Note: the PDK is modified. The flow below ran on IHP SG13G2 with a modified .lib file, in which the cells' delays, pin capacitances and power were randomly rescaled. The results are therefore not those of the original IHP SG13G2. The other PDK files (.lef, .gds, wire RC) are unchanged.

## src/rtl/prog_loader_if.sv

```systemverilog
// Byte-stream input and program-memory write port of the boot loader.
// The loader takes the slave modport; the byte source and memory side take the master modport.
interface prog_loader_if;
   logic [7:0]  rx_data;
   logic        rx_valid;
   logic        wr_en;
   logic [31:0] wr_addr;
   logic [31:0] wr_data;
   logic        cpu_rst;
   logic        done;
   logic        error;

   modport slave (
      input  rx_data, rx_valid,
      output wr_en, wr_addr, wr_data, cpu_rst, done, error
   );

   modport master (
      output rx_data, rx_valid,
      input  wr_en, wr_addr, wr_data, cpu_rst, done, error
   );
endinterface

```

## src/rtl/prog_loader.sv

```systemverilog
// Boot loader: parses a framed image (magic, 16-bit word count, little-endian words),
// writes each word to program memory at consecutive word addresses, then releases the core.
//
// state  | meaning
// IDLE   | discarding bytes until MAGIC is seen
// LEN_LO | next byte is count[7:0]
// LEN_HI | next byte is count[15:8]; count is checked here
// DATA   | assembling words and issuing one write per 4 bytes
// DONE   | image complete, core released, input ignored
// ERROR  | illegal count, core held in reset, input ignored
module prog_loader #(
   parameter int         MEM_SIZE = 256,
   parameter logic [7:0] MAGIC    = 8'hA5
) (
   input  logic          clk,
   input  logic          rst,
   prog_loader_if.slave  bus
);

   typedef enum logic [2:0] {
      S_IDLE,
      S_LEN_LO,
      S_LEN_HI,
      S_DATA,
      S_DONE,
      S_ERROR
   } state_t;

   localparam logic [16:0] LP_MAX_COUNT = 17'(MEM_SIZE);

   state_t      r_state;
   state_t      w_state_nxt;
   logic [15:0] r_count;
   logic [15:0] r_word_idx;
   logic [1:0]  r_byte_idx;
   logic [23:0] r_word;
   logic        r_wr_en;
   logic [31:0] r_wr_addr;
   logic [31:0] r_wr_data;
   logic        w_wr_fire;
   logic [15:0] w_len;

   assign w_len = {bus.rx_data, r_count[7:0]};

   always_ff @(posedge clk or posedge rst) begin
      if (rst) begin
         r_state <= S_IDLE;
      end else begin
         r_state <= w_state_nxt;
      end
   end

   always_comb begin
      w_state_nxt = r_state;
      w_wr_fire   = 1'b0;
      case (r_state)
         S_IDLE: begin
            if (bus.rx_valid && (bus.rx_data == MAGIC)) begin
               w_state_nxt = S_LEN_LO;
            end
         end
         S_LEN_LO: begin
            if (bus.rx_valid) begin
               w_state_nxt = S_LEN_HI;
            end
         end
         S_LEN_HI: begin
            if (bus.rx_valid) begin
               if (w_len == 16'd0) begin
                  w_state_nxt = S_DONE;
               end else if ({1'b0, w_len} > LP_MAX_COUNT) begin
                  w_state_nxt = S_ERROR;
               end else begin
                  w_state_nxt = S_DATA;
               end
            end
         end
         S_DATA: begin
            if (bus.rx_valid && (r_byte_idx == 2'd3)) begin
               w_wr_fire = 1'b1;
               if (r_word_idx == (r_count - 16'd1)) begin
                  w_state_nxt = S_DONE;
               end
            end
         end
         S_DONE:  w_state_nxt = S_DONE;
         S_ERROR: w_state_nxt = S_ERROR;
         default: w_state_nxt = S_IDLE;
      endcase
   end

   always_ff @(posedge clk or posedge rst) begin
      if (rst) begin
         r_count    <= 16'd0;
         r_word_idx <= 16'd0;
         r_byte_idx <= 2'd0;
         r_word     <= 24'd0;
         r_wr_en    <= 1'b0;
         r_wr_addr  <= 32'd0;
         r_wr_data  <= 32'd0;
      end else begin
         r_wr_en <= w_wr_fire;
         if (bus.rx_valid) begin
            case (r_state)
               S_LEN_LO: r_count[7:0] <= bus.rx_data;
               S_LEN_HI: begin
                  r_count[15:8] <= bus.rx_data;
                  r_word_idx    <= 16'd0;
                  r_byte_idx    <= 2'd0;
               end
               S_DATA: begin
                  if (r_byte_idx == 2'd3) begin
                     r_wr_data  <= {bus.rx_data, r_word};
                     r_wr_addr  <= {14'd0, r_word_idx, 2'b00};
                     r_word_idx <= r_word_idx + 16'd1;
                     r_byte_idx <= 2'd0;
                  end else begin
                     case (r_byte_idx)
                        2'd0:    r_word[7:0]   <= bus.rx_data;
                        2'd1:    r_word[15:8]  <= bus.rx_data;
                        default: r_word[23:16] <= bus.rx_data;
                     endcase
                     r_byte_idx <= r_byte_idx + 2'd1;
                  end
               end
               default: ;
            endcase
         end
      end
   end

   // done/error/cpu_rst come straight from the state register, so they are registered
   // and change in the same cycle as the final write pulse.
   assign bus.wr_en   = r_wr_en;
   assign bus.wr_addr = r_wr_addr;
   assign bus.wr_data = r_wr_data;
   assign bus.done    = (r_state == S_DONE);
   assign bus.error   = (r_state == S_ERROR);
   assign bus.cpu_rst = (r_state != S_DONE);

endmodule

```

## src/flat_wrapper.sv

```systemverilog
// flat-port wrapper written by rule: the top's interface ports become plain ports
module prog_loader_flat 
#(
   parameter int         MEM_SIZE = 256,
   parameter logic [7:0] MAGIC    = 8'hA5
)
  (clk, rst, bus_rx_data, bus_rx_valid, bus_wr_en, bus_wr_addr, bus_wr_data, bus_cpu_rst, bus_done, bus_error);
  prog_loader_if bus_i ();
  input  logic clk;
  input  logic rst;
  input wire logic [$bits(bus_i.rx_data)-1:0] bus_rx_data;
  input wire logic [$bits(bus_i.rx_valid)-1:0] bus_rx_valid;
  output wire logic [$bits(bus_i.wr_en)-1:0] bus_wr_en;
  output wire logic [$bits(bus_i.wr_addr)-1:0] bus_wr_addr;
  output wire logic [$bits(bus_i.wr_data)-1:0] bus_wr_data;
  output wire logic [$bits(bus_i.cpu_rst)-1:0] bus_cpu_rst;
  output wire logic [$bits(bus_i.done)-1:0] bus_done;
  output wire logic [$bits(bus_i.error)-1:0] bus_error;
  assign bus_i.rx_data = bus_rx_data;
  assign bus_i.rx_valid = bus_rx_valid;
  assign bus_wr_en = bus_i.wr_en;
  assign bus_wr_addr = bus_i.wr_addr;
  assign bus_wr_data = bus_i.wr_data;
  assign bus_cpu_rst = bus_i.cpu_rst;
  assign bus_done = bus_i.done;
  assign bus_error = bus_i.error;
  prog_loader #(.MEM_SIZE(MEM_SIZE), .MAGIC(MAGIC)) u_core (.clk(clk), .rst(rst), .bus(bus_i));
endmodule
```

## config.mk

```make
export PLATFORM = ihp-sg13g2
export DESIGN_NAME = prog_loader_flat
export DESIGN_NICKNAME = d
export VERILOG_FILES = /design/src/rtl/prog_loader_if.sv /design/src/rtl/prog_loader.sv /design/src/flat_wrapper.sv
export SDC_FILE = /design/constraint.sdc
export NUM_CORES = 1
export LEC_CHECK = 0
export BUFFER_PORTS_ARGS = -buffer_cell sg13g2_buf_2
export CORE_MARGIN = 25
export CORE_UTILIZATION = 55
export DETAILED_ROUTE_END_ITERATION = 10
export LIB_FILES = /design/modified/sg13g2_stdcell_typ_1p20V_25C.lib
export PLACE_DENSITY = 0.79
export SLEW_MARGIN = 20
export SYNTH_ARGS = -nofsm -noshare
export SYNTH_HDL_FRONTEND = slang
export SYNTH_SLANG_ARGS = --single-unit
export TNS_END_PERCENT = 30
```

## constraint.sdc

```tcl
create_clock -name clk -period 3.95 [get_ports clk]
set_input_delay 0.1975 -clock clk [delete_from_list [all_inputs] [get_ports clk]]
set_output_delay 0.1975 -clock clk [all_outputs]
set_load 0.03 [all_outputs]
```

## ihp-sg13g2_excerpts/config.mk

```make
# From ihp-sg13g2/config.mk (excerpt)
# A value set with ?= is a default, which the design's own settings replace.
export DONT_USE_CELLS += \
sg13g2_lgcp_1 \
sg13g2_sighold \
sg13g2_slgcp_1 \
sg13g2_dfrbp_2
export CORE_MARGIN ?= 17.5
export PLACE_DENSITY ?= 0.65
export MIN_ROUTING_LAYER    ?= Metal2
export MAX_ROUTING_LAYER    ?= Metal5
```

## ihp-sg13g2_excerpts/tech.lef

```lef
# From ihp-sg13g2/lef/sg13g2_tech.lef (excerpt)
LAYER Metal1
  TYPE ROUTING ;
  DIRECTION HORIZONTAL ;
  PITCH 0.42 ;
  WIDTH 0.16 ;
END Metal1
LAYER Metal2
  TYPE ROUTING ;
  DIRECTION VERTICAL ;
  PITCH 0.48 ;
  WIDTH 0.20 ;
END Metal2
LAYER Metal3
  TYPE ROUTING ;
  DIRECTION HORIZONTAL ;
  PITCH 0.42 ;
  WIDTH 0.20 ;
END Metal3
LAYER Metal4
  TYPE ROUTING ;
  DIRECTION VERTICAL ;
  PITCH 0.48 ;
  WIDTH 0.20 ;
END Metal4
LAYER Metal5
  TYPE ROUTING ;
  DIRECTION HORIZONTAL ;
  PITCH 0.42 ;
  WIDTH 0.20 ;
END Metal5
# From ihp-sg13g2/lef/sg13g2_stdcell.lef (excerpt)
SITE CoreSite
  CLASS CORE ;
  SIZE 0.48 BY 3.78 ;
END CoreSite
```

## ihp-sg13g2_excerpts/setRC.tcl

```tcl
# From ihp-sg13g2/setRC.tcl (excerpt)
# Resistance in kohm and capacitance in pF, per um of wire. Final timing uses extracted values instead.
set_layer_rc -layer Metal2 -resistance 2.53519E-03 -capacitance 1.69121E-04
set_layer_rc -layer Metal3 -resistance 1.54329E-03 -capacitance 1.82832E-04
set_layer_rc -layer Metal4 -resistance 6.31424E-04 -capacitance 1.66454E-04
set_layer_rc -layer Metal5 -resistance 6.84051E-04 -capacitance 8.57431E-05
set_wire_rc -signal -resistance 2.07259E-03 -capacitance 1.73072E-04
set_wire_rc -clock -resistance 2.48603E-03 -capacitance 1.44812E-04
```

## ihp-sg13g2_excerpts/modified/cells.lib

```liberty
/* modified .lib: these are not the original PDK's values */
/* An excerpt, not the whole library; the values are the modified ones that the flow read. Cells:
   for some kinds of gate, the type with the most total area after synthesis of the first run. It
   also covers part of the worst setup path after layout of the first run. Delay tables are given
   for some arcs of that path, cut to the rows and columns near its slews and loads. Of an arc's
   conditions, only those that set its delay on the path are kept. Further tables are examples, with
   their first few index points only. Other cells, attributes and tables are omitted. */
/* /design/modified/sg13g2_stdcell_typ_1p20V_25C.lib (modified) */
library (sg13g2_stdcell_typ_1p20V_25C) {
  delay_model : table_lookup;
  capacitive_load_unit (1,pf);
  leakage_power_unit : "1pW";
  time_unit : "1ns";
  voltage_unit : "1V";
  nom_voltage : 1.2;
  power_lut_template (POWER_7x7ds1) {
    variable_1 : input_transition_time;
    variable_2 : total_output_net_capacitance;
  }
  lu_table_template (TIMING_DELAY_7x7ds1) {
    variable_1 : input_net_transition;
    variable_2 : total_output_net_capacitance;
  }
  power_lut_template (passive_POWER_7x1ds1) {
    variable_1 : input_transition_time;
  }
  cell (sg13g2_a21o_1) {
    area : 12.7008;
    cell_leakage_power : 212.117;
    pin (X) {
      direction : "output";
      function : "((A1*A2)+B1)";
      max_capacitance : 0.3;
      timing () {
        related_pin : "A1";
        timing_sense : positive_unate;
        timing_type : combinational;
        cell_rise (TIMING_DELAY_7x7ds1) {
          index_1 ("0.0186, 0.0966");
          index_2 ("0.001, 0.0234");
          values ( \
            "0.0783456, 0.146916", \
            "0.113144, 0.181835" \
          );
        }
      }
    }
    pin (A1) {
      direction : "input";
      capacitance : 0.0025817;
    }
    pin (A2) {
      direction : "input";
      capacitance : 0.00266697;
    }
    pin (B1) {
      direction : "input";
      capacitance : 0.00250005;
    }
  }
  cell (sg13g2_and4_1) {
    area : 14.5152;
    cell_leakage_power : 188.367;
    pin (X) {
      direction : "output";
      function : "(A*B*C*D)";
      max_capacitance : 0.3;
      timing () {
        related_pin : "A";
        timing_sense : positive_unate;
        timing_type : combinational;
        cell_rise (TIMING_DELAY_7x7ds1) {
          index_1 ("0.0186, 0.0966");
          index_2 ("0.001, 0.0234");
          values ( \
            "0.129713, 0.224181", \
            "0.164, 0.259251" \
          );
        }
      }
    }
    pin (A) {
      direction : "input";
      capacitance : 0.00213279;
    }
    pin (B) {
      direction : "input";
      capacitance : 0.00224621;
    }
    pin (C) {
      direction : "input";
      capacitance : 0.00224207;
    }
    pin (D) {
      direction : "input";
      capacitance : 0.00224924;
    }
  }
  cell (sg13g2_buf_1) {
    area : 7.2576;
    pin (X) {
      direction : "output";
      function : "A";
      max_capacitance : 0.3;
      timing () {
        related_pin : "A";
        timing_sense : positive_unate;
        timing_type : combinational;
        cell_fall (TIMING_DELAY_7x7ds1) {
          index_1 ("0.0966, 0.174, 0.3294");
          index_2 ("0.0234, 0.039, 0.0648, 0.108");
          values ( \
            "0.180513, 0.224898, 0.297847, 0.419754", \
            "0.207599, 0.252123, 0.325266, 0.447124", \
            "0.247128, 0.291531, 0.364755, 0.486654" \
          );
        }
      }
    }
    pin (A) {
      direction : "input";
      capacitance : 0.00205968;
    }
  }
  cell (sg13g2_buf_8) {
    area : 23.5872;
    cell_leakage_power : 561.079;
    pin (X) {
      direction : "output";
      function : "A";
      max_capacitance : 2.4;
      internal_power () {
        related_pin : "A";
        rise_power (POWER_7x7ds1) {
          index_1 ("0.0186, 0.0966");
          index_2 ("0.001, 0.1872");
          values ( \
            "0.0394894, 0.0440058", \
            "0.0387115, 0.0418367" \
          );
        }
      }
    }
    pin (A) {
      direction : "input";
      capacitance : 0.00779486;
    }
  }
  cell (sg13g2_dfrbpq_1) {
    area : 48.9888;
    cell_leakage_power : 372.677;
    pin (Q) {
      direction : "output";
      function : "IQ";
      max_capacitance : 0.3;
      timing () {
        related_pin : "CLK";
        timing_sense : non_unate;
        timing_type : rising_edge;
        cell_fall (TIMING_DELAY_7x7ds1) {
          index_1 ("0.0186, 0.0966, 0.174");
          index_2 ("0.001, 0.0234, 0.039");
          values ( \
            "0.138857, 0.188206, 0.219358", \
            "0.172705, 0.222168, 0.253443", \
            "0.195459, 0.244896, 0.276137" \
          );
        }
      }
    }
    pin (CLK) {
      direction : "input";
      capacitance : 0.0026312;
      internal_power () {
        rise_power (passive_POWER_7x1ds1) {
          index_1 ("0.0186, 0.0966, 0.174");
          values ( \
            "0.0157969, 0.0152445, 0.0152823" \
          );
        }
      }
    }
    pin (D) {
      direction : "input";
      capacitance : 0.00134864;
    }
    pin (RESET_B) {
      direction : "input";
      capacitance : 0.00483233;
    }
    ff (IQ,IQN) {
      clear : "RESET_B'";
      clocked_on : "CLK";
      next_state : "D";
    }
  }
  cell (sg13g2_inv_1) {
    area : 5.4432;
    cell_leakage_power : 47.2524;
    pin (Y) {
      direction : "output";
      function : "!(A)";
      max_capacitance : 0.3;
      timing () {
        related_pin : "A";
        timing_sense : negative_unate;
        timing_type : combinational;
        cell_rise (TIMING_DELAY_7x7ds1) {
          index_1 ("0.0186, 0.0966");
          index_2 ("0.001, 0.0234, 0.039");
          values ( \
            "0.0283793, 0.117158, 0.176829", \
            "0.0549701, 0.175783, 0.237832" \
          );
        }
      }
    }
    pin (A) {
      direction : "input";
      capacitance : 0.00266673;
    }
  }
  cell (sg13g2_mux2_1) {
    area : 18.144;
    cell_leakage_power : 241.412;
    pin (X) {
      direction : "output";
      function : "(!S*A0)+(S*A1)";
      max_capacitance : 0.3;
      timing () {
        related_pin : "S";
        timing_sense : negative_unate;
        timing_type : combinational;
        when : "(A0 * !A1)";
        cell_rise (TIMING_DELAY_7x7ds1) {
          index_1 ("0.0966, 0.174, 0.3294");
          index_2 ("0.001, 0.0234");
          values ( \
            "0.15184, 0.222573", \
            "0.172964, 0.243671", \
            "0.202947, 0.273719" \
          );
        }
      }
      internal_power () {
        related_pin : "S";
        rise_power (POWER_7x7ds1) {
          index_1 ("0.0186, 0.0966");
          index_2 ("0.001, 0.0234, 0.039");
          values ( \
            "0.0133429, 0.0139023, 0.0139428", \
            "0.0132086, 0.0137397, 0.0138255" \
          );
        }
      }
    }
    pin (A0) {
      direction : "input";
      capacitance : 0.00297519;
    }
    pin (A1) {
      direction : "input";
      capacitance : 0.00308653;
    }
    pin (S) {
      direction : "input";
      capacitance : 0.00540383;
    }
  }
  cell (sg13g2_nand2b_1) {
    area : 9.072;
    pin (Y) {
      direction : "output";
      function : "!(!A_N*B)";
      max_capacitance : 0.3;
      timing () {
        related_pin : "A_N";
        timing_sense : positive_unate;
        timing_type : combinational;
        cell_fall (TIMING_DELAY_7x7ds1) {
          index_1 ("0.0186, 0.0966");
          index_2 ("0.039, 0.0648");
          values ( \
            "0.178212, 0.262832", \
            "0.204576, 0.289293" \
          );
        }
      }
    }
    pin (A_N) {
      direction : "input";
      capacitance : 0.00192827;
    }
    pin (B) {
      direction : "input";
      capacitance : 0.00260182;
    }
  }
  cell (sg13g2_nand3_1) {
    area : 9.072;
    cell_leakage_power : 127.29;
    pin (Y) {
      direction : "output";
      function : "!(A*B*C)";
      max_capacitance : 0.3;
    }
    pin (A) {
      direction : "input";
      capacitance : 0.0024766;
    }
    pin (B) {
      direction : "input";
      capacitance : 0.00258816;
    }
    pin (C) {
      direction : "input";
      capacitance : 0.00256209;
    }
  }
  cell (sg13g2_nor2_1) {
    area : 7.2576;
    cell_leakage_power : 89.5574;
    pin (Y) {
      direction : "output";
      function : "!(A+B)";
      max_capacitance : 0.3;
      timing () {
        related_pin : "A";
        timing_sense : negative_unate;
        timing_type : combinational;
        cell_rise (TIMING_DELAY_7x7ds1) {
          index_1 ("0.0186, 0.0966");
          index_2 ("0.001, 0.0234");
          values ( \
            "0.0440453, 0.181563", \
            "0.0688911, 0.214242" \
          );
        }
      }
    }
    pin (A) {
      direction : "input";
      capacitance : 0.00301027;
    }
    pin (B) {
      direction : "input";
      capacitance : 0.00288987;
    }
  }
  cell (sg13g2_o21ai_1) {
    area : 9.072;
    cell_leakage_power : 181.095;
    pin (Y) {
      direction : "output";
      function : "!((A1+A2)*B1)";
      max_capacitance : 0.3;
      timing () {
        related_pin : "A1";
        timing_sense : negative_unate;
        timing_type : combinational;
        cell_rise (TIMING_DELAY_7x7ds1) {
          index_1 ("0.0186, 0.0966, 0.174");
          index_2 ("0.001, 0.0234, 0.039");
          values ( \
            "0.0507995, 0.169957, 0.251548", \
            "0.0724647, 0.194584, 0.276391", \
            "0.0865518, 0.215661, 0.297767" \
          );
        }
      }
    }
    pin (A1) {
      direction : "input";
      capacitance : 0.00313554;
    }
    pin (A2) {
      direction : "input";
      capacitance : 0.00310676;
    }
    pin (B1) {
      direction : "input";
      capacitance : 0.00298496;
    }
  }
  cell (sg13g2_or2_1) {
    area : 9.072;
    pin (X) {
      direction : "output";
      function : "(A+B)";
      max_capacitance : 0.3;
      timing () {
        related_pin : "B";
        timing_sense : positive_unate;
        timing_type : combinational;
        cell_fall (TIMING_DELAY_7x7ds1) {
          index_1 ("0.174, 0.3294");
          index_2 ("0.0234, 0.039, 0.0648");
          values ( \
            "0.155853, 0.183163, 0.226828", \
            "0.182918, 0.210394, 0.254227" \
          );
        }
      }
    }
    pin (A) {
      direction : "input";
      capacitance : 0.00212313;
    }
    pin (B) {
      direction : "input";
      capacitance : 0.00197552;
    }
  }
  cell (sg13g2_or3_1) {
    area : 12.7008;
    cell_leakage_power : 95.0999;
    pin (X) {
      direction : "output";
      function : "(A+B+C)";
      max_capacitance : 0.3;
    }
    pin (A) {
      direction : "input";
      capacitance : 0.00223104;
    }
    pin (B) {
      direction : "input";
      capacitance : 0.00217376;
    }
    pin (C) {
      direction : "input";
      capacitance : 0.00206665;
    }
  }
  cell (sg13g2_tielo) {
    area : 7.2576;
    cell_leakage_power : 68.2606;
    pin (L_LO) {
      direction : "output";
      function : "0";
    }
  }
  cell (sg13g2_xnor2_1) {
    area : 14.5152;
    cell_leakage_power : 220.087;
    pin (Y) {
      direction : "output";
      function : "!(A^B)";
      max_capacitance : 0.3;
      timing () {
        related_pin : "A";
        timing_sense : non_unate;
        timing_type : combinational;
        cell_rise (TIMING_DELAY_7x7ds1) {
          index_1 ("0.0186, 0.0966, 0.174");
          index_2 ("0.001, 0.0234, 0.039");
          values ( \
            "0.0565719, 0.193872, 0.287401", \
            "0.0852153, 0.227326, 0.321234", \
            "0.103009, 0.256222, 0.350941" \
          );
        }
      }
    }
    pin (A) {
      direction : "input";
      capacitance : 0.00590288;
    }
    pin (B) {
      direction : "input";
      capacitance : 0.00534273;
    }
  }
}
```

Results with the modified .lib:
The excerpt's cells in the synthesized netlist of the first run
Instances and area: dfrbpq_1 (count 110, total area 5388.8 sq um); mux2_1 (count 90, total area 1633.0 sq um); buf_8 (count 21, total area 495.3 sq um); buf_1 (count 26, total area 188.7 sq um); xnor2_1 (count 11, total area 159.7 sq um); nor2_1 (count 20, total area 145.2 sq um); nand3_1 (count 15, total area 136.1 sq um); o21ai_1 (count 13, total area 117.9 sq um); a21o_1 (count 9, total area 114.3 sq um); and4_1 (count 7, total area 101.6 sq um); inv_1 (count 13, total area 70.8 sq um); or3_1 (count 4, total area 50.8 sq um); or2_1 (count 5, total area 45.4 sq um); nand2b_1 (count 3, total area 27.2 sq um); tielo (count 1, total area 7.3 sq um); other types (22) (count 118, total area 1358.8 sq um); total (count 466, total area 10040.7 sq um).

Cell delays on the worst setup path of the routed design of the first run
Loads are pin plus wire capacitance. Wire resistance can move a delay away from a plain table lookup.

Path type: flip-flop to flip-flop. Launch clock arrival: 0.4160 ns.

Arc by arc: dfrbpq_1 (pins CLK to Q, edges rise to fall, input wire delay 0.0000 ns, input transition 0.0491 ns, load 0.0210 pF, cell delay 0.1962 ns, output arrival 0.6122 ns); nand3b_1 (pins A_N to Y, edges fall to fall, input wire delay 0.0002 ns, input transition 0.0650 ns, load 0.0315 pF, cell delay 0.2249 ns, output arrival 0.8372 ns); or2_1 (pins B to X, edges fall to fall, input wire delay 0.0004 ns, input transition 0.2214 ns, load 0.0244 pF, cell delay 0.1658 ns, output arrival 1.0034 ns); nand2b_1 (pins A_N to Y, edges fall to fall, input wire delay 0.0003 ns, input transition 0.0682 ns, load 0.0449 pF, cell delay 0.2137 ns, output arrival 1.2174 ns); buf_1 (pins A to X, edges fall to fall, input wire delay 0.0002 ns, input transition 0.2093 ns, load 0.0513 pF, cell delay 0.2950 ns, output arrival 1.5126 ns); buf_1 (pins A to X, edges fall to fall, input wire delay 0.0014 ns, input transition 0.2083 ns, load 0.0408 pF, cell delay 0.2657 ns, output arrival 1.7796 ns); buf_1 (pins A to X, edges fall to fall, input wire delay 0.0004 ns, input transition 0.1679 ns, load 0.0538 pF, cell delay 0.2913 ns, output arrival 2.0713 ns); mux2_1 (pins S to X, edges fall to rise, input wire delay 0.0001 ns, input transition 0.2174 ns, load 0.0049 pF, cell delay 0.1936 ns, output arrival 2.2650 ns).

Arrival: 2.2651 ns. Data required time: 4.2612 ns. Setup slack: 1.9961 ns.

Results with the modified .lib:
==> qor.yml, run 1 <==
run_status:
  status: "finished with violations"
  violations: "fanout limit"
synthesis:
  syn_inst: 466
  yosysTopAreaCellShare_pct: 53.7
  synth_top_area_cell: "dfrbpq_1"
  avgSynthCellArea_um2: 21.5
  yosys_register_bits: 110
  synth_warnings: 1
  netlist_area_um2: 10000
  yosysUniqueCellTypes: 37
  seq_area_frac_synth_pct: 53.7
  synthTopCellsByArea: "dfrbpq_1 54%, mux2_1 16%, buf_8 4.9%, buf_1 1.9%, xnor2_1 1.6%"
  synth_ff_type: "dfrbpq_1"
final_layout:
  antenna_cells: 0
  fin_cells: 529
  drive_gt1_share_pct: 18.0
  final_area_um2: 10500
  num-fill-cells: 856
  area_delta_synth_final_pct: 4.30
  num-nets-final: 540
clock_tree:
  clk_pin_slew_ns: 0.05
  numCtsBuffers: 17
  cts-resized-gates: 0
  post-cts-setup-buffers: 0
  cts_root_buf: "buf_4"
  cts_sinks: 110
  clock_latency_ns: 0.42
  cts_hold_buf: 0
  clockBufferDepth: 2
  htree_levels: 4
  cts_tree: "done"
sta:
  worst_pin_slew_ns: 0.838
  hold_viol: 0
  fanout_violations: 1
  slew_viol_final: 0
  setup_ws_ns: 2.00
  grt_setup_unrepaired: "no"
  maxSlewHeadroom_pct: 66.6
  fin_crit_ns: 1.95
  fin_tns_setup_ns: 0
  finalSetupViolCount: 0
  fin_skew_ns: 0.00543
  fmax_mhz: 512
  fin_crit_sh_pct: 49.5
routing:
  wl_metal2_um: 8730
  drt_iter0_markers: 158
  drt-total-wl_um: 17000
  metal3_length_um: 7940
  route.metal4.wl_um: 309
  dr.pass1.iters: 4
  drt-wirelength-per-cell_um: 32.1
  antenna_left: 0
  via_count: 3440
  via_per_inst: 6.50
  post-route-drc-count: 0
global_routing:
  grt_pass1_vias: 3738
  grt_use_total_pct: 6.91
  grt.overflow.total: 0
  grt_max_degree: 17
  grt_pass1_wl_um: 26700
  antenna_found_initial: 0
power_and_ir_drop:
  p_leak_nw: 582
  p_per_area_nw_per_um2: 432
  ir_drop_mv: 3.40
critical_path:
  crit_type: "register to register"
  cp-start-kind: "register"
  cp-end-kind: "register"
  cp.arrival_ns: 2.27
  worst-path-max-fanout: 8
  worstRegToRegCells: 7
  worstPathRequired_ns: 4.26
floorplan:
  core-area_um2: 17800
  taps: 0
  boundaryPins: 79
  die_w_um: 185
  start_util_pct: 56.5
  rows: 35
  die_area_um2: 34300
  dieHeight_um: 185
min_path:
  min_path_type: "input pin to register"
  hold_path_depth: 3
place:
  dp_hpwl_um: 13100
  dp_slack_ns: 1.89
  gp_congestion: 0.527
  post_dp_cell_area_um2: 10100
  placed_cells: 510
  portBuffers: 62
job:
  max_cap_viol_count: 0
critical path: stages, from the launching register on:
cell and delay (ns):
dfrbpq_1 0.20, nand3b_1 0.22, or2_1 0.17, nand2b_1 0.21
buf_1 0.30, buf_1 0.27, buf_1 0.29, mux2_1 0.19
cell families after synthesis:
family	Yosys count	synth area share (%)
DFF	110	53.7
muxes	93	17.0
xor gates and xnor gates	21	3.04
buffers and inverters	82	9.70
other	1	0.0723
AOI/OAI and AO/OA	39	4.10
and+or+nand+nor	120	12.4
flip-flops by register name, indices dropped and copies added (netlist names):
| register | count |
|---|---|
| u_core.bus.wr_addr | 16 |
| u_core.bus.wr_en | 1 |
| u_core.bus.wr_data | 32 |
| u_core.r_count | 16 |
| u_core.r_word_idx | 16 |
| u_core.r_state | 3 |
| u_core.r_byte_idx | 2 |
| u_core.r_word | 24 |
cells in the final DEF (no fill, tap or decap), types with 5 or more instances in the layout:
cell	netlist	layout
inv_1	13	15
nor4_2	6	6
a21o_1	9	9
nor2b_1	11	11
and2_1	5	5
mux2_1	90	90
or2_1	5	5
tielo	1	16
nand3b_1	6	6
nand2_1	13	13
nor3_1	8	8
o21ai_1	13	13
a21oi_1	9	9
nor2_1	20	20
nand3_1	15	15
buf_8	21	16
and4_1	7	7
xnor2_1	11	11
buf_2	17	62
dfrbpq_1	110	110
a22oi_1	5	5
xor2_1	10	10
buf_1	26	35
nand4_1	8	8
stage by stage:
step,power [mW],hold WS (ns),utilization (%)
after floorplan,3.88,0.281,-
after global placement,3.94,0.278,56.6
after detailed placement,3.98,0.288,56.6
after CTS,4.54,0.0147,58.9
after global routing,4.68,0.0141,58.9
final,4.52,0.0283,58.9
cell usage after synthesis (all sizes together), types with 6 or more instances:
library cell / number
or3: 6
nor2b: 11
xnor2: 11
and4: 8
mux2: 92
nand2: 13
nor3: 11
nand3: 15
buf: 68
xor2: 10
inv: 14
a21oi: 10
nor4: 7
nor2: 20
a21o: 9
dfrbpq: 110
nand4: 8
o21ai: 13
nand3b: 6
power by group:
group	switching (mW)	total, mW	internal, mW
clock network	0.242	0.573	0.331
registers	0.186	3.01	2.82
logic	0.413	0.944	0.531
total	0.841	4.52	3.68
path summary, 6_finish.rpt:
| kind | from | to | slack (ns) |
|---|---|---|---|
| setup / recovery | u_core.r_state[2] | u_core.bus.wr_data[10] | 2.00 |
| hold / removal | bus_rx_valid | u_core.r_state[1] | 0.03 |
| setup reg to reg | u_core.r_state[2] | u_core.bus.wr_data[10] | 2.00 |
| hold reg to reg | u_core.bus.wr_addr[4] | u_core.bus.wr_addr[4] | 0.30 |
| max in group asynchronous | rst | u_core.bus.wr_data[10] | 2.96 |
| min in group asynchronous | rst | u_core.r_count[11] | 0.18 |
metal layers:
layer / GRT usage (%) / vias to the layer above / part of all wire (%)
Metal2: 16.7 / 1602 / 51
Metal3: 11.4 / 57 / 47
Metal1: - / 1779 / -
Metal5: 0 / - / 0.0059
Metal4: 0.0924 / 2 / 1.8
layout make-up:
type	instances	area, um^2	share of cell area, %
clock buffers	17	392	3.74
multi-input cells	273	3670	35.0
tie cells	16	116	1.11
flip-flops and latches	110	5390	51.5
clock inverters	2	10.9	0.104
inverters	14	78.0	0.745
repair buffers	97	816	7.80
Note: power is estimated with default switching activity, not from simulation.
==> run 2, diff against run 1 <==
- CORE_UTILIZATION: 55 -> 52
- PLACE_DENSITY: 0.79 -> 0.78
- clock period: 3.95 -> 1.7 ns (I/O delays scaled with it)
Results with the modified .lib:
==> run 2 against run 1 <==
Compared with the run above: the run still ends with fanout limit unresolved; wire length grew 3.1%; final cell count grew 3.0%; critical path depth grew 1; sequential power grew 130%.
==> qor.yml, run 2 (same netlist as run 1, synthesis figures left out) <==
run_status:
  status: "finished with violations"  # unchanged
  violations: "fanout limit"  # unchanged
routing:
  dr.pass1.iters: 4  # unchanged
  drt_iter0_markers: 276  # was 158
  route.metal4.wl_um: 710  # was 309 um
  post-route-drc-count: 0  # unchanged
  via_per_inst: 6.48  # was 6.50
  drt-wirelength-per-cell_um: 32.1  # about the same
  wl_metal2_um: 9010  # was 8730 um
  antenna_left: 0  # unchanged
  drt-total-wl_um: 17500  # was 17000 um
  metal3_length_um: 7780  # was 7940 um
  via_count: 3534  # was 3440
critical_path:
  cp_common_cell: "nor4_2"  # was buf_1
  worst-path-max-fanout: 7  # was 8
  critical-path-max-stage-delay_ns: 0.46  # was 0.30 ns
  reg2reg_slack_ns: 0.21  # was 2.00 ns
  r2r_end: "u_core.r_state[1]"  # was u_core.bus.wr_data[10]
  crit_start: "bus_rx_data[3]"  # was u_core.r_state[2]
  cp-start-kind: "input pin"  # was register
  crit_family: "simple AND/OR/NAND/NOR gates"  # was buffers and inverters
  worstPathRequired_ns: 2.01  # was 4.26 ns
  timing.rr.start: "u_core.r_count[3]"  # was u_core.r_state[2]
  cp-end-kind: "register"  # unchanged
  worstRegToRegCells: 6  # was 7
  cp_slowest_cell: "dlygate4sd3_1"  # was buf_1
  cp.arrival_ns: 1.81  # was 2.27 ns
  crit_buf_inv: 2  # was 3
  crit_path_cell_trace: "dlygate4sd3_1 -> buf_2 -> nor4_2 -> a21o_1 -> a21oi_1 -> nor4_2 -> and4_1 -> a221oi_1"  # was nand3b_1 -> or2_1 -> nand2b_1 -> buf_1 -> buf_1 -> buf_1 -> mux2_1
  crit_type: "input pin to register"  # was register to register
sta:
  fmax_mhz: 667
  fin_tns_setup_ns: 0  # unchanged
  fin_crit_sh_pct: 88.2
  hold_viol: 0  # unchanged
  finalSetupViolCount: 0  # unchanged
  maxSlewHeadroom_pct: 85.8  # was 66.6%
  fin_crit_ns: 1.50
  slew_viol_final: 0  # unchanged
  worst_pin_slew_ns: 0.356  # was 0.838 ns
  fin_skew_ns: 0.00970  # was 0.00543 ns
  fanout_violations: 1  # unchanged
  grt_setup_unrepaired: "no"  # unchanged
global_routing:
  grt_pass1_vias: 3744  # was 3738
  grt_pass1_wl_um: 27300  # was 26700 um
  grt_max_degree: 17  # unchanged
  grt.overflow.total: 0  # unchanged
  antenna_found_initial: 0  # unchanged
  grt_use_total_pct: 6.65  # was 6.91%
floorplan:
  boundaryPins: 79  # unchanged
  start_util_pct: 53.4  # was 56.5%
  die_w_um: 189  # was 185 um
  taps: 0  # unchanged
  rows: 36  # was 35
  die_area_um2: 35700  # was 34300 um^2
  dieHeight_um: 189  # was 185 um
  core-area_um2: 18800  # was 17800 um^2
clock_tree:
  numCtsBuffers: 17  # unchanged
  cts_tree: "done"  # unchanged
  cts_root_buf: "buf_4"  # unchanged
  clockBufferDepth: 2  # unchanged
  htree_levels: 4  # unchanged
  cts-resized-gates: 0  # unchanged
  clock_latency_ns: 0.43  # was 0.42 ns
  clk_pin_slew_ns: 0.05  # about the same
  cts_sinks: 110  # unchanged
final_layout:
  drive_gt1_share_pct: 18.7  # was 18.0%
  final_util_pct: 56.9  # was 58.9%
  final_common_cell: "dfrbpq_1"  # unchanged
  antenna_cells: 0  # unchanged
  final_cell_mix: "110 x dfrbpq_1, 90 x mux2_1, 66 x buf_2, 37 x buf_1, 20 x nor2_1"  # was 110 x dfrbpq_1, 90 x mux2_1, 62 x buf_2, 35 x buf_1, 20 x nor2_1
  area_delta_synth_final_pct: 6.60  # was 4.30%
  largest_reg_flops: 32  # unchanged
  num-nets-final: 556  # was 540
min_path:
  hold_path_depth: 4  # was 3
  whs_endpoint: "u_core.r_count[9]"  # was u_core.r_state[1]
  hp-start: "bus_rx_data[1]"  # was bus_rx_valid
  min_path_type: "input pin to register"  # unchanged
place:
  dp_hpwl_um: 13500  # was 13100 um
  portBuffers: 62  # unchanged
  gp_congestion: 0.519  # was 0.527
power_and_ir_drop:
  p_leak_nw: 642  # was 582 nW
  ir_drop_mv: 9.68  # was 3.40 mV
  p_per_area_nw_per_um2: 984  # was 432 nW/um^2
job:
  max_cap_viol_count: 0  # unchanged
[run 2: how the worst max path moves through the flow]
stage                     depth (start not counted)  slack [ns]                     end
after floorplan                                   1        0.19  u_core.bus.wr_addr[10]
after global placement                            6        0.27       u_core.r_state[1]
after detailed placement                          6        0.22       u_core.r_state[1]
after CTS                                         6        0.21       u_core.r_state[1]
after global routing                              6        0.09       u_core.r_state[1]
final                                             8        0.20       u_core.r_state[1]
[run 2: power breakdown]
group | total, mW | switching (mW) | internal (mW)
Combinational | 2.22 | 0.966 | 1.25
Clock | 1.33 | 0.565 | 0.769
Sequential | 6.98 | 0.428 | 6.55
Total | 10.5 | 1.96 | 8.58
[run 2: final cells by class]
type	instances	area, um^2
Timing Repair Buffer	113	1050
Fill cell	940	8110
Inverter	14	79.8
Clock buffer	17	392
Tie cell	16	116
Clock inverter	2	10.9
Sequential cell	110	5390
Multi-Input combinational cell	273	3670
[run 2: stage by stage]
step / total power, mW / cell area (um^2) / hold WS [ns] / std cells / setup slack [ns]
finish: 10.5 / 10700 / 0.103 / 545 / 0.201
global route: 10.9 / 10700 / 0.0790 / 545 / 0.0908
CTS: 10.6 / 10700 / 0.136 / 545 / 0.206
detailed placement: 9.27 / 10200 / 0.289 / 518 / 0.218
global placement: 9.18 / 10200 / 0.277 / 518 / 0.266
floorplan: 9.00 / 10200 / 0.191 / 481 / 0.191
[run 2: metal layers]
layer	GRT usage, %	up-vias	share of wire (%)
Metal5	0	-	0
Metal4	0.631	0	4.1
Metal3	10.7	95	44
Metal2	15.9	1619	51
Metal1	-	1820	-
[run 2: repair_timing]
action,in CTS,in global routing
endpoints found under the hold margin,41,0
hold buffers,8,0
setup buffers,0,0
[run 2: worst min-delay path: stages]
cell,delay [ns]
buf_2,0.10
buf_1,0.22
nand2_1,0.06
o21ai_1,0.03
==> run 3, diff against run 2 <==
- CELL_PAD_IN_SITES_DETAIL_PLACEMENT: default -> 0
- CELL_PAD_IN_SITES_GLOBAL_PLACEMENT: default -> 1
- CORE_UTILIZATION: 52 -> 43
- PLACE_DENSITY: 0.78 -> default
- PLACE_DENSITY_LB_ADDON: default -> 0.1
Results with the modified .lib:
==> run 3 against run 2 <==
Compared with the run above: the flow still finishes with violations (fanout limit); clock skew down 0.0032 ns; clock-buffer cell count stayed put; hold slack worse by 0.072 ns; via count shrank 2.1%; final cell count rose by 1.7%; sequential power barely moved; wire length rose by 6.9%; non-clock buffer count increased by 9; sequential cell count unchanged; cell area grew 3.3%; maximum frequency decreased by 2.2%; critical path type unchanged; highest routed layer unchanged.
==> qor.yml, run 3 (same netlist as run 1, synthesis figures left out) <==
routing:
  antenna_left: 0  # unchanged
  via_count: 3461  # was 3534
  dr.pass1.iters: 4  # unchanged
  drt-wirelength-per-cell_um: 33.8  # was 32.1 um
  drt_iter0_markers: 214  # was 276
  post-route-drc-count: 0  # unchanged
  drt-total-wl_um: 18700  # was 17500 um
  via_per_inst: 6.25  # was 6.48
sta:
  maxSlewHeadroom_pct: 86.7  # was 85.8%
  fmax_mhz: 653  # was 667 MHz
  worst_pin_slew_ns: 0.333  # was 0.356 ns
  hold_viol: 0  # unchanged
  fin_crit_sh_pct: 90.1  # was 88.2%
  grt_setup_unrepaired: "no"  # unchanged
  finalSetupViolCount: 0  # unchanged
  fin_crit_ns: 1.53  # was 1.50 ns
  slew_viol_final: 0  # unchanged
  fanout_violations: 1  # unchanged
  fin_tns_setup_ns: 0  # unchanged
  whs_ns: 0.0307  # was 0.103 ns
  fin_skew_ns: 0.00646  # was 0.00970 ns
power_and_ir_drop:
  ir_drop_mv: 6.38  # was 9.68 mV
  p_per_area_nw_per_um2: 1030  # was 984 nW/um^2
  p_leak_nw: 924  # was 642 nW
global_routing:
  grt_pass1_vias: 3821  # was 3744
  grt_max_degree: 17  # unchanged
  grt_pass1_wl_um: 28200  # was 27300 um
  antenna_found_initial: 0  # unchanged
  grt.overflow.total: 0  # unchanged
  grt_use_total_pct: 6.13  # was 6.65%
final_layout:
  final_area_um2: 11100  # was 10700 um^2
  fin_cells: 554  # was 545
  final_cell_mix: "110 x dfrbpq_1, 90 x mux2_1, 68 x buf_2, 51 x buf_1, 20 x nor2_1"  # was 110 x dfrbpq_1, 90 x mux2_1, 66 x buf_2, 37 x buf_1, 20 x nor2_1
  drive_gt1_share_pct: 18.6  # was 18.7%
  regArea_um2: 5390  # unchanged
  final_util_pct: 48.1  # was 56.9%
  area_delta_synth_final_pct: 10.1  # was 6.60%
  final_common_cell: "dfrbpq_1"  # unchanged
  num-nets-final: 565  # was 556
  num-fill-cells: 1281  # was 940
  multi_input_area_um2: 3670  # unchanged
  largest_reg_flops: 32  # unchanged
  antenna_cells: 0  # unchanged
critical_path:
  worstPathRequired_ns: 1.97  # was 2.01 ns
  crit_type: "input pin to register"  # unchanged
  cp_common_cell: "buf_1"  # was nor4_2
  cp-end-kind: "register"  # unchanged
  cp_slowest_cell: "dlygate4sd3_1"  # unchanged
  crit_path_cell_trace: "dlygate4sd3_1 -> buf_2 -> nand3b_1 -> buf_1 -> nor2_1 -> buf_1 -> mux2_1"  # was dlygate4sd3_1 -> buf_2 -> nor4_2 -> a21o_1 -> a21oi_1 -> nor4_2 -> and4_1 -> a221oi_1
  crit_family: "buffers and inverters"  # was simple AND/OR/NAND/NOR gates
  worstRegToRegCells: 6  # unchanged
  cp.arrival_ns: 1.80  # was 1.81 ns
  worst-path-max-fanout: 7  # unchanged
  crit_cells: 7  # was 8
  crit_buf_inv: 4  # was 2
  critical-path-max-stage-delay_ns: 0.43  # was 0.46 ns
  cp-start-kind: "input pin"  # unchanged
clock_tree:
  clk_pin_slew_ns: 0.04  # was 0.05 ns
  clockBufferDepth: 2  # unchanged
  cts_root_buf: "buf_8"  # was buf_4
  clock_latency_ns: 0.38  # was 0.43 ns
  cts_tree: "done"  # unchanged
  htree_levels: 4  # unchanged
  post-cts-setup-buffers: 0  # unchanged
  numCtsBuffers: 17  # unchanged
  cts_sinks: 110  # unchanged
floorplan:
  die_w_um: 203  # was 189 um
  boundaryPins: 79  # unchanged
  die_area_um2: 41100  # was 35700 um^2
  dieHeight_um: 203  # was 189 um
  start_util_pct: 43.6  # was 53.4%
  rows: 40  # was 36
  taps: 0  # unchanged
  core-area_um2: 23000  # was 18800 um^2
run_status:
  violations: "fanout limit"  # unchanged
  status: "finished with violations"  # unchanged
place:
  gp_congestion: 0.524  # was 0.519
  post_dp_cell_area_um2: 10300  # was 10200 um^2
  placed_cells: 533  # was 518
  portBuffers: 62  # unchanged
  dp_hpwl_um: 14600  # was 13500 um
min_path:
  min_path_type: "input pin to register"  # unchanged
  hold_path_depth: 2  # was 4
job:
  max_cap_viol_count: 0  # unchanged
## run 3: changes by cell type in the layout (fill, tap and decap cells not counted)
cell,change
buf_4,-1
buf_8,-16
buf_16,+16
buf_1,+14
dlygate4sd3_1,-6
buf_2,+2
## run 3: final timing paths
check,from,endpoint,slack [ns]
max reg2reg,u_core.r_count[3],u_core.r_state[1],0.21
min reg2reg,u_core.bus.wr_data[19],u_core.bus.wr_data[19],0.30
min in group asynchronous,rst,u_core.bus.wr_data[2],0.04
min,bus_rx_data[4],u_core.r_word[4],0.03
max,bus_rx_valid,u_core.r_count[11],0.17
max in group asynchronous,rst,u_core.bus.wr_addr[11],1.08
## run 3: metal layers
layer   routed length [um]  vias to the layer above  share of wire [%]  track usage [%]
Metal1                   -                     1830                  -                -
Metal2                9940                     1609                 53             14.5
Metal3                8660                       22                 46             10.5
Metal4                 113                        0               0.60                0
Metal5                   0                        -                  0                0
## run 3: what timing repair did
item	CTS	global route
hold endpoints to repair	2	0
hold buffers	2	0
resized for setup	0	0
endpoints found under the setup margin	0	0
## run 3: worst reg2reg max path, stage by stage, from the launching register on
cell	delay [ns]
dfrbpq_1	0.22
nor4_2	0.27
and3_1	0.25
mux2_2	0.20
a22oi_1	0.10
and4_1	0.24
a221oi_1	0.10
## run 3: metrics by stage
| stage | power (mW) | setup WS, ns |
|---|---|---|
| after floorplan | 9.00 | 0.191 |
| after global routing | 11.8 | 0.0648 |
| after CTS | 11.5 | 0.162 |
| after global placement | 9.25 | 0.193 |
| after detailed placement | 9.28 | 0.189 |
| final | 11.4 | 0.168 |
## run 3: cell type report
type,count,share of cell area [%]
sequential,110,48.7
multi-input combinational,273,33.2
timing repair buffer,122,9.43
clock buffer,17,6.78
tie,16,1.05
inverter,14,0.722
clock inverter,2,0.0984
## run 3: where the power goes
part	switching [mW]	internal [mW]
clock network	0.684	1.52
registers	0.416	6.57
logic	0.960	1.25
total	2.06	9.34
